## src/rtl/message_datapath_pkg.sv

```systemverilog
// Shared defaults and helpers for the message datapath and its controller, so
// character width, message length and hold time agree across the hierarchy.
package message_datapath_pkg;

  localparam int unsigned DefCharW      = 8;
  localparam int unsigned DefNumChars   = 4;
  localparam int unsigned DefHoldCycles = 3;

  // Counter width for a modulus, never narrower than one bit.
  function automatic int unsigned cnt_width(input int unsigned n);
    return (n > 1) ? $clog2(n) : 1;
  endfunction

endpackage

```

## src/rtl/mod_counter.sv

```systemverilog
// Modulo-N counter with synchronous clear and enable.
// Ports:
//   clk  rising-edge clock
//   rst  asynchronous active-low reset
//   clr  synchronous clear, wins over en
//   en   count enable; wraps to 0 from N-1
//   q    current count
//   tc   terminal count (q == N-1)
module mod_counter
  import message_datapath_pkg::*;
#(
  parameter int unsigned N = 3
) (
  input  logic                    clk,
  input  logic                    rst,
  input  logic                    clr,
  input  logic                    en,
  output logic [cnt_width(N)-1:0] q,
  output logic                    tc
);

  localparam int unsigned W = cnt_width(N);
  localparam logic [W-1:0] Last = W'(N - 1);

  logic [W-1:0] q_q, q_d;

  always_comb begin
    q_d = q_q;
    if (clr) begin
      q_d = '0;
    end else if (en) begin
      q_d = (q_q == Last) ? '0 : q_q + 1'b1;
    end
  end

  always_ff @(posedge clk or negedge rst) begin
    if (!rst) begin
      q_q <= '0;
    end else begin
      q_q <= q_d;
    end
  end

  assign q  = q_q;
  assign tc = (q_q == Last);

endmodule

```

## src/rtl/message_datapath.sv

```systemverilog
// Message datapath: holds a NUM_CHARS x CHAR_W message and presents one
// character at a time, with a per-character hold counter and a character index.
// Ports:
//   clk       rising-edge clock
//   rst       asynchronous active-low reset
//   ld        load msg_in, clear counters, set active
//   cnt1      advance hold counter
//   shift     advance to next character
//   msg_in    message, char 0 in the MSB slice
//   co1       hold counter at terminal value
//   co2       current character is the last one
//   char_out  current character
//   char_idx  index of current character
//   active    message loaded and not yet fully shifted out
module message_datapath
  import message_datapath_pkg::*;
#(
  parameter int unsigned CHAR_W      = DefCharW,
  parameter int unsigned NUM_CHARS   = DefNumChars,
  parameter int unsigned HOLD_CYCLES = DefHoldCycles
) (
  input  logic                              clk,
  input  logic                              rst,
  input  logic                              ld,
  input  logic                              cnt1,
  input  logic                              shift,
  input  logic [CHAR_W*NUM_CHARS-1:0]       msg_in,
  output logic                              co1,
  output logic                              co2,
  output logic [CHAR_W-1:0]                 char_out,
  output logic [cnt_width(NUM_CHARS)-1:0]   char_idx,
  output logic                              active
);

  localparam int unsigned MsgW = CHAR_W * NUM_CHARS;
  localparam int unsigned HW   = cnt_width(HOLD_CYCLES);
  localparam int unsigned IW   = cnt_width(NUM_CHARS);

  logic [MsgW-1:0] msg_q, msg_d;
  logic            active_q, active_d;
  logic [HW-1:0]   hold_cnt;

  // Shifting clears the hold count so each new character gets a full hold time.
  mod_counter #(
    .N (HOLD_CYCLES)
  ) u_hold_cnt (
    .clk (clk),
    .rst (rst),
    .clr (ld | shift),
    .en  (cnt1),
    .q   (hold_cnt),
    .tc  (co1)
  );

  mod_counter #(
    .N (NUM_CHARS)
  ) u_char_idx (
    .clk (clk),
    .rst (rst),
    .clr (ld),
    .en  (shift),
    .q   (char_idx),
    .tc  (co2)
  );

  always_comb begin
    msg_d    = msg_q;
    active_d = active_q;
    if (ld) begin
      msg_d    = msg_in;
      active_d = 1'b1;
    end else if (shift) begin
      msg_d = msg_q << CHAR_W;
      if (co2) begin
        active_d = 1'b0;
      end
    end
  end

  always_ff @(posedge clk or negedge rst) begin
    if (!rst) begin
      msg_q    <= '0;
      active_q <= 1'b0;
    end else begin
      msg_q    <= msg_d;
      active_q <= active_d;
    end
  end

  assign char_out = msg_q[MsgW-1 -: CHAR_W];
  assign active   = active_q;

endmodule

```

## config.mk

```make
export PLATFORM = ihp-sg13g2
export DESIGN_NAME = message_datapath
export DESIGN_NICKNAME = d
export VERILOG_FILES = /design/src/rtl/message_datapath_pkg.sv /design/src/rtl/mod_counter.sv /design/src/rtl/message_datapath.sv
export SDC_FILE = /design/constraint.sdc
export NUM_CORES = 1
export LEC_CHECK = 0
export BUFFER_PORTS_ARGS = -buffer_cell sg13g2_buf_2
export CAP_MARGIN = 20
export CORE_ASPECT_RATIO = 1.5
export CORE_MARGIN = 24
export CORE_UTILIZATION = 58
export DETAILED_ROUTE_END_ITERATION = 7
export PLACE_DENSITY = 0.86
export SLEW_MARGIN = 20
export SYNTH_ARGS = -nofsm -noshare
export SYNTH_HDL_FRONTEND = slang
export SYNTH_SLANG_ARGS = --single-unit
```

## constraint.sdc

```tcl
create_clock -name clk -period 1.05 [get_ports clk]
set_clock_uncertainty 0.15 [all_clocks]
set_input_delay 0.1575 -clock clk [delete_from_list [all_inputs] [get_ports clk]]
set_output_delay 0.1575 -clock clk [all_outputs]
set_load 0.005 [all_outputs]
```

After elaboration in Yosys (flattened, before gate mapping)
Index checks and enable logic that the tools add are counted.
W data, S select, Z words.
{"block": "totals", "ff_bits": 37, "elab_cells": 24, "output_inout_bits": 13}
{"block": "classes", "eq_ne": 2, "add_sub_neg": 2, "mux": 11, "reduce_logical": 4, "bitwise_logic": 1}
{"op": "$mux W32", "count": 2}
{"op": "$mux W2", "count": 6}
{"op": "$reduce_bool A2 Y1", "count": 3}
{"op": "$add A2 B1 Y2 const B", "count": 2}
{"op": "$eq A2 B2 Y1 const B", "count": 2}
{"op": "$mux W1", "count": 3}
{"op": "$reduce_and A2 Y1", "count": 1}
{"op": "$or A1 B1 Y1", "count": 1}

Logic depth before layout (Yosys ltp)
Gate-level depths: netlist (run 1).
{"block": "logic_depth", "word_depth": 4, "depth_mapped": 5}

Modules after synthesis
A second synthesis (run 1) with hierarchy kept.
{"block": "unflattened", "hier_cells": 143, "area_unflattened_um2": 3358.5}
{"mod": "message_datapath", "seq_area_each_um2": 1616.6, "cells_each": 125, "area_per_inst_um2": 3008.3, "n_inst": 1}
{"mod": "mod_counter at u_hold_cnt", "seq_area_each_um2": 98.0, "cells_each": 9, "area_per_inst_um2": 176.0, "n_inst": 1}
{"mod": "mod_counter at u_char_idx", "seq_area_each_um2": 98.0, "cells_each": 9, "area_per_inst_um2": 174.2, "n_inst": 1}

Worst setup path after synthesis (run 1)
Ideal clock, no wire load.
{"block": "synth_timing", "path_kind": "register -> register", "startpoint": "register u_char_idx.q_q[0], in the netlist u_char_idx.q[0]", "endpoint": "register active_q, in the netlist active", "stages_incl_launch_ff": 4, "arrival_time_ns": 0.462, "setup_slack_ns": 0.319, "setup_ns": 0.119, "path_cell_list": "dfrbpq_1 and2_1 nand2_1 a21o_1"}
{"block": "synth_via", "elab_chain_len": 3}
{"item": "from (decl)", "line": "mod_counter.sv:25", "rtl": "logic [W-1:0] q_q, q_d;"}
{"item": "from (signal assigned)", "line": "mod_counter.sv:40", "rtl": "q_q <= q_d;"}
{"item": "$eq A2 B2 Y1", "line": "mod_counter.sv:45", "rtl": "assign tc = (q_q == Last);"}
{"item": "net co2", "line": "message_datapath.sv:29", "rtl": "output logic co2,"}
{"item": "$reduce_bool A2 Y1 (no line)"}
{"item": "$reduce_and A2 Y1 (no line)"}
{"item": "to (signal assigned)", "line": "message_datapath.sv:86", "rtl": "active_q <= active_d;"}
{"item": "to (decl)", "line": "message_datapath.sv:40", "rtl": "logic active_q, active_d;"}
The timed path passes the listed nets, and every way through them passes these cells.
A chain may end at the register's enable or synchronous reset.

Worst setup path in the final report (run 1)
{"block": "layout_timing", "startpoint": "register u_char_idx.q_q[0], in the netlist u_char_idx.q[0]", "endpoint": "output port co2"}
{"block": "layout_via", "elab_chain_len": 1}
{"item": "$eq A2 B2 Y1", "line": "mod_counter.sv:45"}
{"item": "to (decl)", "line": "message_datapath.sv:29"}
No other way between the ends.

==> impl_metrics.csv, run 1 <==
group,metric,value,unit
synth,syn-num-nets,233,
synth,postSynthCellCount,196,
drt,ant_nets,0,
sta,rsz0062_at_grt,"no",
setup_path,reg2reg_slack,0.24,ns
global_routing,busiest_layer,"Metal2",
sta,period_share,0.8896,
sta,slew_violations,0,
drt,dr.first_iter.drc_count,210,
global_routing,metal4_usage,0,
setup_path,worstPathArrival,0.63,ns
cells_and_area,drive_gt1_frac,0.3102,
die,core-area,0.005792,mm^2
placed_design,hpwlAfterDp,4.769,mm
clock_network,cts_tree,"built",
setup_path,cp-start-kind,"register",
global_routing,gr-usage-metal3,0.08595,
global_routing,grt_pass1_wl,11.50,mm
cells_and_area,syn2layout_area_growth,30.43,%
sta,setup_slack,0.1159,ns
cells_and_area,diodes,0,
synth,yosysWarnings,1,
placed_design,port_buffers,49,
drt,viasPerCell,5.842,
sta,hold_ws,0.02138,ns
clock_network,clk_pin_slew,0.04,ns
cells_and_area,nNetsFinal,339,
drt,routed_wl,7.319,mm
synth,syn_area,0.003547,mm^2
die,dieWidth,111.9,um
sta,hold_viol,0,
setup_path,reg2reg_depth,3,
sta,fmax,1071,MHz
clock_network,clk_root_buffer_cell,"buf_4",
global_routing,grt_pass1_vias,1757,
placed_design,finalWeightedCongestion,0.5341,
synth,syn_avg_cell_area,18.10,um^2
sta,slew_headroom,0.9167,
global_routing,gr-usage-metal2,0.1936,
power_and_ir_drop,leakage,117.6,nW
run,drv_cap,0,
die,n_tap_cell,0,
sta,drv_fanout,0,
sta,finalCriticalPeriod,0.9341,ns
setup_path,crit_path_end_kind,"output pin",
sta,worst_pin_slew,0.2089,ns
placed_design,pre_cts_ws,0.06617,ns
synth,ys_seq_area_frac,0.5110,
setup_path,crit-reg2reg-launch,"msg_q[14]",
die,rows,24,
sta,fin_setup_tns,0,ns
global_routing,gr-total-overflow,0,
global_routing,antenna_found_initial,0,
worst_hold_path,hold_class,"in -> async",
die,pin_count,50,
clock_network,clockBufferDepth,2,
setup_path,worstPathMaxFanout,4,
drt,via_count,1770,
setup_path,crit_type,"reg -> out",
setup_path,r2r_end,"msg_q[14]",
die,die_h,143.8,um
drt,wl_per_cell,24.16,um
global_routing,grt_util_all_layers,0.06618,
die,start_util,0.6125,
synth,synth_cell_types,18,
outcome,status,"completed",
clock_network,postCtsSetupBuffers,0,
sta,setup_violations,0,
global_routing,grt_max_degree,9,
clock_network,clk_latency,0.22,ns
synth,ys_seq_elements,37,
drt,drc,0,
power_and_ir_drop,peakVddDrop,4356,uV
clock_network,clkSinkCount,37,
clock_network,cts.htree.levels,3,
clock_network,numCtsBuffers,9,
power_and_ir_drop,power_density,676.5,mW/mm^2
drt,drtPass1Iterations,4,
clock_network,cts_resized,0,
setup_path,worst_ep_required_time,0.74,ns
die,dieArea,0.01608,mm^2
[synth_stat cells]
cell type,count,share of area
a21o_1,1,0.0036
a21oi_1,25,0.064
and2_1,1,0.0026
buf_1,8,0.016
buf_16,5,0.064
buf_2,5,0.013
buf_8,5,0.033
dfrbpq_1,37,0.51
mux2_1,1,0.0051
nand2_1,35,0.072
nand2b_1,8,0.020
nor2_1,3,0.0061
nor2b_1,3,0.0077
nor2b_2,23,0.082
nor3_2,2,0.0092
o21ai_1,32,0.082
xnor2_1,1,0.0041
xor2_1,1,0.0041
[placed cells by master (no fill, tap or decap), types with 2 or more instances in the layout]
master         count
buf_2             52
nor3_2             2
nand2b_1           8
nor2b_2           23
inv_1              3
buf_1             25
nor2b_1            3
nor2_1             3
nand2_1           35
buf_8              8
buf_4              9
a21oi_1           25
dfrbpq_1          37
o21ai_1           32
dlygate4sd3_1     33
[flip-flops by register name, summed over array words and instances, names as in the netlist]
signal / flops
msg_q: 32
u_char_idx.q: 2
u_hold_cnt.q: 2
active: 1
[logic make-up (layout without fill, tap and decap cells)]
family                    after synthesis  count (layout)  share of synthesized area
DFF                                    37              37                     0.5110
AOI/OAI and AO/OA                      58              58                     0.1494
xor gates and xnor gates                2               2                   0.008184
muxes                                   1               1                   0.005115
and+or+nand+nor                        75              75                     0.2000
buffers and inverters                  23             130                     0.1263
[per-stage QoR]
| step | power [mW] | util | cell area (um^2) | std cells |
|---|---|---|---|---|
| 3_3_place_gp | 2.416 | 0.6805 | 3941 | 258 |
| 4_1_cts | 3.123 | 0.7989 | 4627 | 303 |
| 2_1_floorplan | 2.318 | - | 3547 | 196 |
| 6_report | 3.130 | 0.7989 | 4627 | 303 |
| 5_1_grt | 3.247 | 0.7989 | 4627 | 303 |
| 3_5_place_dp | 2.427 | 0.6805 | 3941 | 258 |
[critical path, stage by stage (launching register included)]
cell      delay (ns)
dfrbpq_1        0.22
and2_1          0.12
buf_2           0.08
[where the power goes]
| group | internal (mW) | switching (mW) |
|---|---|---|
| logic | 0.268 | 0.172 |
| clock network | 0.322 | 0.307 |
| registers | 2.02 | 0.0433 |
[final cells by class]
cell class / instances / area, um^2
clock buffer: 9 / 130.6
clock inverter: 3 / 16.33
fill: 221 / 1165
multi-input combinational: 136 / 1286
sequential: 37 / 1813
timing repair buffer: 118 / 1381
[how the worst max path moves through the flow]
stage / cells past startpoint / to / slack [ns] / startpoint
after floorplan: 3 / active / 0.32 / u_char_idx.q[0]
after global placement: 4 / msg_q[18] / 0.10 / shift
after detailed placement: 4 / msg_q[27] / 0.07 / shift
after CTS: 2 / co2 / 0.09 / u_char_idx.q[0]
after global routing: 2 / co2 / 0.05 / u_char_idx.q[0]
final: 2 / co2 / 0.12 / u_char_idx.q[0]
[timing repair]
item / CTS / global route
hold endpoints to repair: 32 / 0
hold buffers: 33 / 0
endpoints found under the setup margin: 0 / 0
[per-layer routing]
layer / vias to the layer above / routed length (um)
Metal1: 889 / -
Metal2: 822 / 4102
Metal3: 57 / 2841
Metal4: 2 / 355
Metal5: - / 18
No activity file was read; power rests on OpenSTA's default activity.
==> inputs of run 2 (changes only) <==
==> constraint.sdc (replaced) <==
create_clock -name clk -period 1.05 [get_ports clk]
set_clock_uncertainty 0.15 [all_clocks]
set_input_delay 0.21 -clock clk [delete_from_list [all_inputs] [get_ports clk]]
set_output_delay 0.21 -clock clk [all_outputs]
set_load 0.005 [all_outputs]
==> run 2 against run 1 <==
  * Setup slack worse by 0.062 ns
  * Cell area is 5.3% lower
  * Non-clock buffer count is 17 lower
  * Core utilization is 4.3 points lower
  * First-iteration DRC count is 42% lower
  * Combinational power is 8.4% lower
  * Final cell count is 5.6% lower
  * Register-to-register slack better by 0.04 ns
  * Largest power group unchanged
==> impl_metrics.csv, run 2 (same netlist as run 1, synthesis figures left out) <==
group,metric,value,unit
outcome,status,"completed",
cells_and_area,largest_reg_flops,32,
clock_network,clk_latency,0.22,ns
sta,hold_ws,0.008954,ns
setup_path,worstPathArrival,0.64,ns
drt,wl_per_cell,23.93,um
setup_path,cp-start-kind,"register",
drt,ant_nets,0,
cells_and_area,final_cell_area,0.004380,mm^2
cells_and_area,nNetsFinal,322,
cells_and_area,layout_commonest_cell,"buf_2",
setup_path,worst_ep_required_time,0.69,ns
run,drv_cap,0,
drt,drtPass1Iterations,4,
worst_hold_path,hold_class,"in -> reg",
cells_and_area,regMostFlops,"msg_q",
cells_and_area,diodes,0,
placed_design,port_buffers,49,
sta,hold_viol,0,
drt,drc,0,
setup_path,crit_type,"reg -> out",
sta,fmax,1003,MHz
worst_hold_path,hp-start,"msg_in[8]",
cells_and_area,syn2layout_area_growth,23.48,%
sta,slew_violations,0,
die,core-area,0.005792,mm^2
setup_path,crit-reg2reg-launch,"u_char_idx.q[0]",
global_routing,grt_pass1_wl,10.45,mm
cells_and_area,final_core_util,0.7563,
clock_network,postCtsSetupBuffers,0,
cells_and_area,drive_gt1_frac,0.3427,
die,rows,24,
sta,slew_headroom,0.9307,
drt,viasPerCell,5.587,
die,start_util,0.6125,
clock_network,clockBufferDepth,2,
clock_network,ctsHoldBuffers,14,
placed_design,finalWeightedCongestion,0.5294,
clock_network,clk_pin_slew,0.04,ns
global_routing,grt_util_all_layers,0.06057,
placed_design,hpwlAfterDp,4.879,mm
sta,fin_setup_tns,0,ns
power_and_ir_drop,p_total,3.105,mW
global_routing,grt_pass1_vias,1618,
clock_network,cts_tree,"built",
placed_design,placed_cell_area,0.003939,mm^2
sta,rsz0062_at_grt,"no",
drt,via_count,1598,
die,dieArea,0.01608,mm^2
die,dieWidth,111.9,um
sta,period_share,0.9491,
global_routing,antenna_found_initial,0,
clock_network,numCtsBuffers,9,
power_and_ir_drop,leakage,125.3,nW
clock_network,clk_root_buffer_cell,"buf_4",
setup_path,worstPathMaxFanout,4,
drt,routed_wl,6.843,mm
clock_network,clkSinkCount,37,
sta,drv_fanout,0,
sta,setup_violations,0,
die,die_h,143.8,um
sta,worst_pin_slew,0.1737,ns
die,pin_count,50,
setup_path,cp-startpoint,"u_char_idx.q[0]",
cells_and_area,fill_cells,246,
power_and_ir_drop,power_density,708.9,mW/mm^2
clock_network,cts_resized,0,
power_and_ir_drop,peakVddDrop,8564,uV
global_routing,gr-total-overflow,0,
die,n_tap_cell,0,
clock_network,cts.htree.levels,3,
setup_path,crit_path_end_kind,"output pin",
drt,dr.first_iter.drc_count,122,
global_routing,grt_max_degree,9,
sta,finalCriticalPeriod,0.9966,ns
cells_and_area,layout_common_cells,"buf_2, dfrbpq_1, nand2_1",
-- run 2: cell count changes in the layout (fill, tap and decap cells not counted), sizes merged --
cell	change
dlygate4sd3	-15
buf	-2
-- run 2: through the flow --
stage	worst slack [ns]	instances
2_1_floorplan	0.2728	196
3_3_place_gp	0.09244	256
3_5_place_dp	0.07586	256
4_1_cts	0.05020	282
5_1_grt	0.006073	286
6_report	0.05341	286
-- run 2: power by group --
group	internal, mW	total (mW)	switching (mW)
Combinational	0.240	0.403	0.163
Sequential	2.02	2.06	0.0409
Clock	0.322	0.645	0.322
Total	2.58	3.10	0.526
-- run 2: path summary, 6_finish.rpt --
| check | cells after the start | slack, ns | end |
|---|---|---|---|
| max reg2reg | 3 | 0.28 | active |
| max in group asynchronous | 2 | 0.45 | msg_q[21] |
| min reg2reg | 2 | 0.15 | msg_q[4] |
| min in group asynchronous | 1 | 0.06 | msg_q[4] |
| max | 2 | 0.05 | co2 |
| min | 3 | 0.009 | msg_q[8] |
-- run 2: final cells by class --
type / count / area, um^2 / area share
flip-flops and latches: 37 / 1813 / 0.4138
repair buffers: 101 / 1134 / 0.2589
multi-input cells: 136 / 1286 / 0.2937
clock inverters: 3 / 16.33 / 0.003728
clock buffers: 9 / 130.6 / 0.02983
-- run 2: critical path: stages, from the launching register on --
cell      delay (ns)
dfrbpq_1        0.22
and2_1          0.12
buf_2           0.08
-- run 2: metal layers --
metal | part of all wire | GRT usage | routed length [um]
Metal3 | 0.42 | 0.08798 | 2855
Metal2 | 0.56 | 0.1646 | 3863
Metal4 | 0.018 | 0 | 124
Metal5 | 0 | 0 | 0
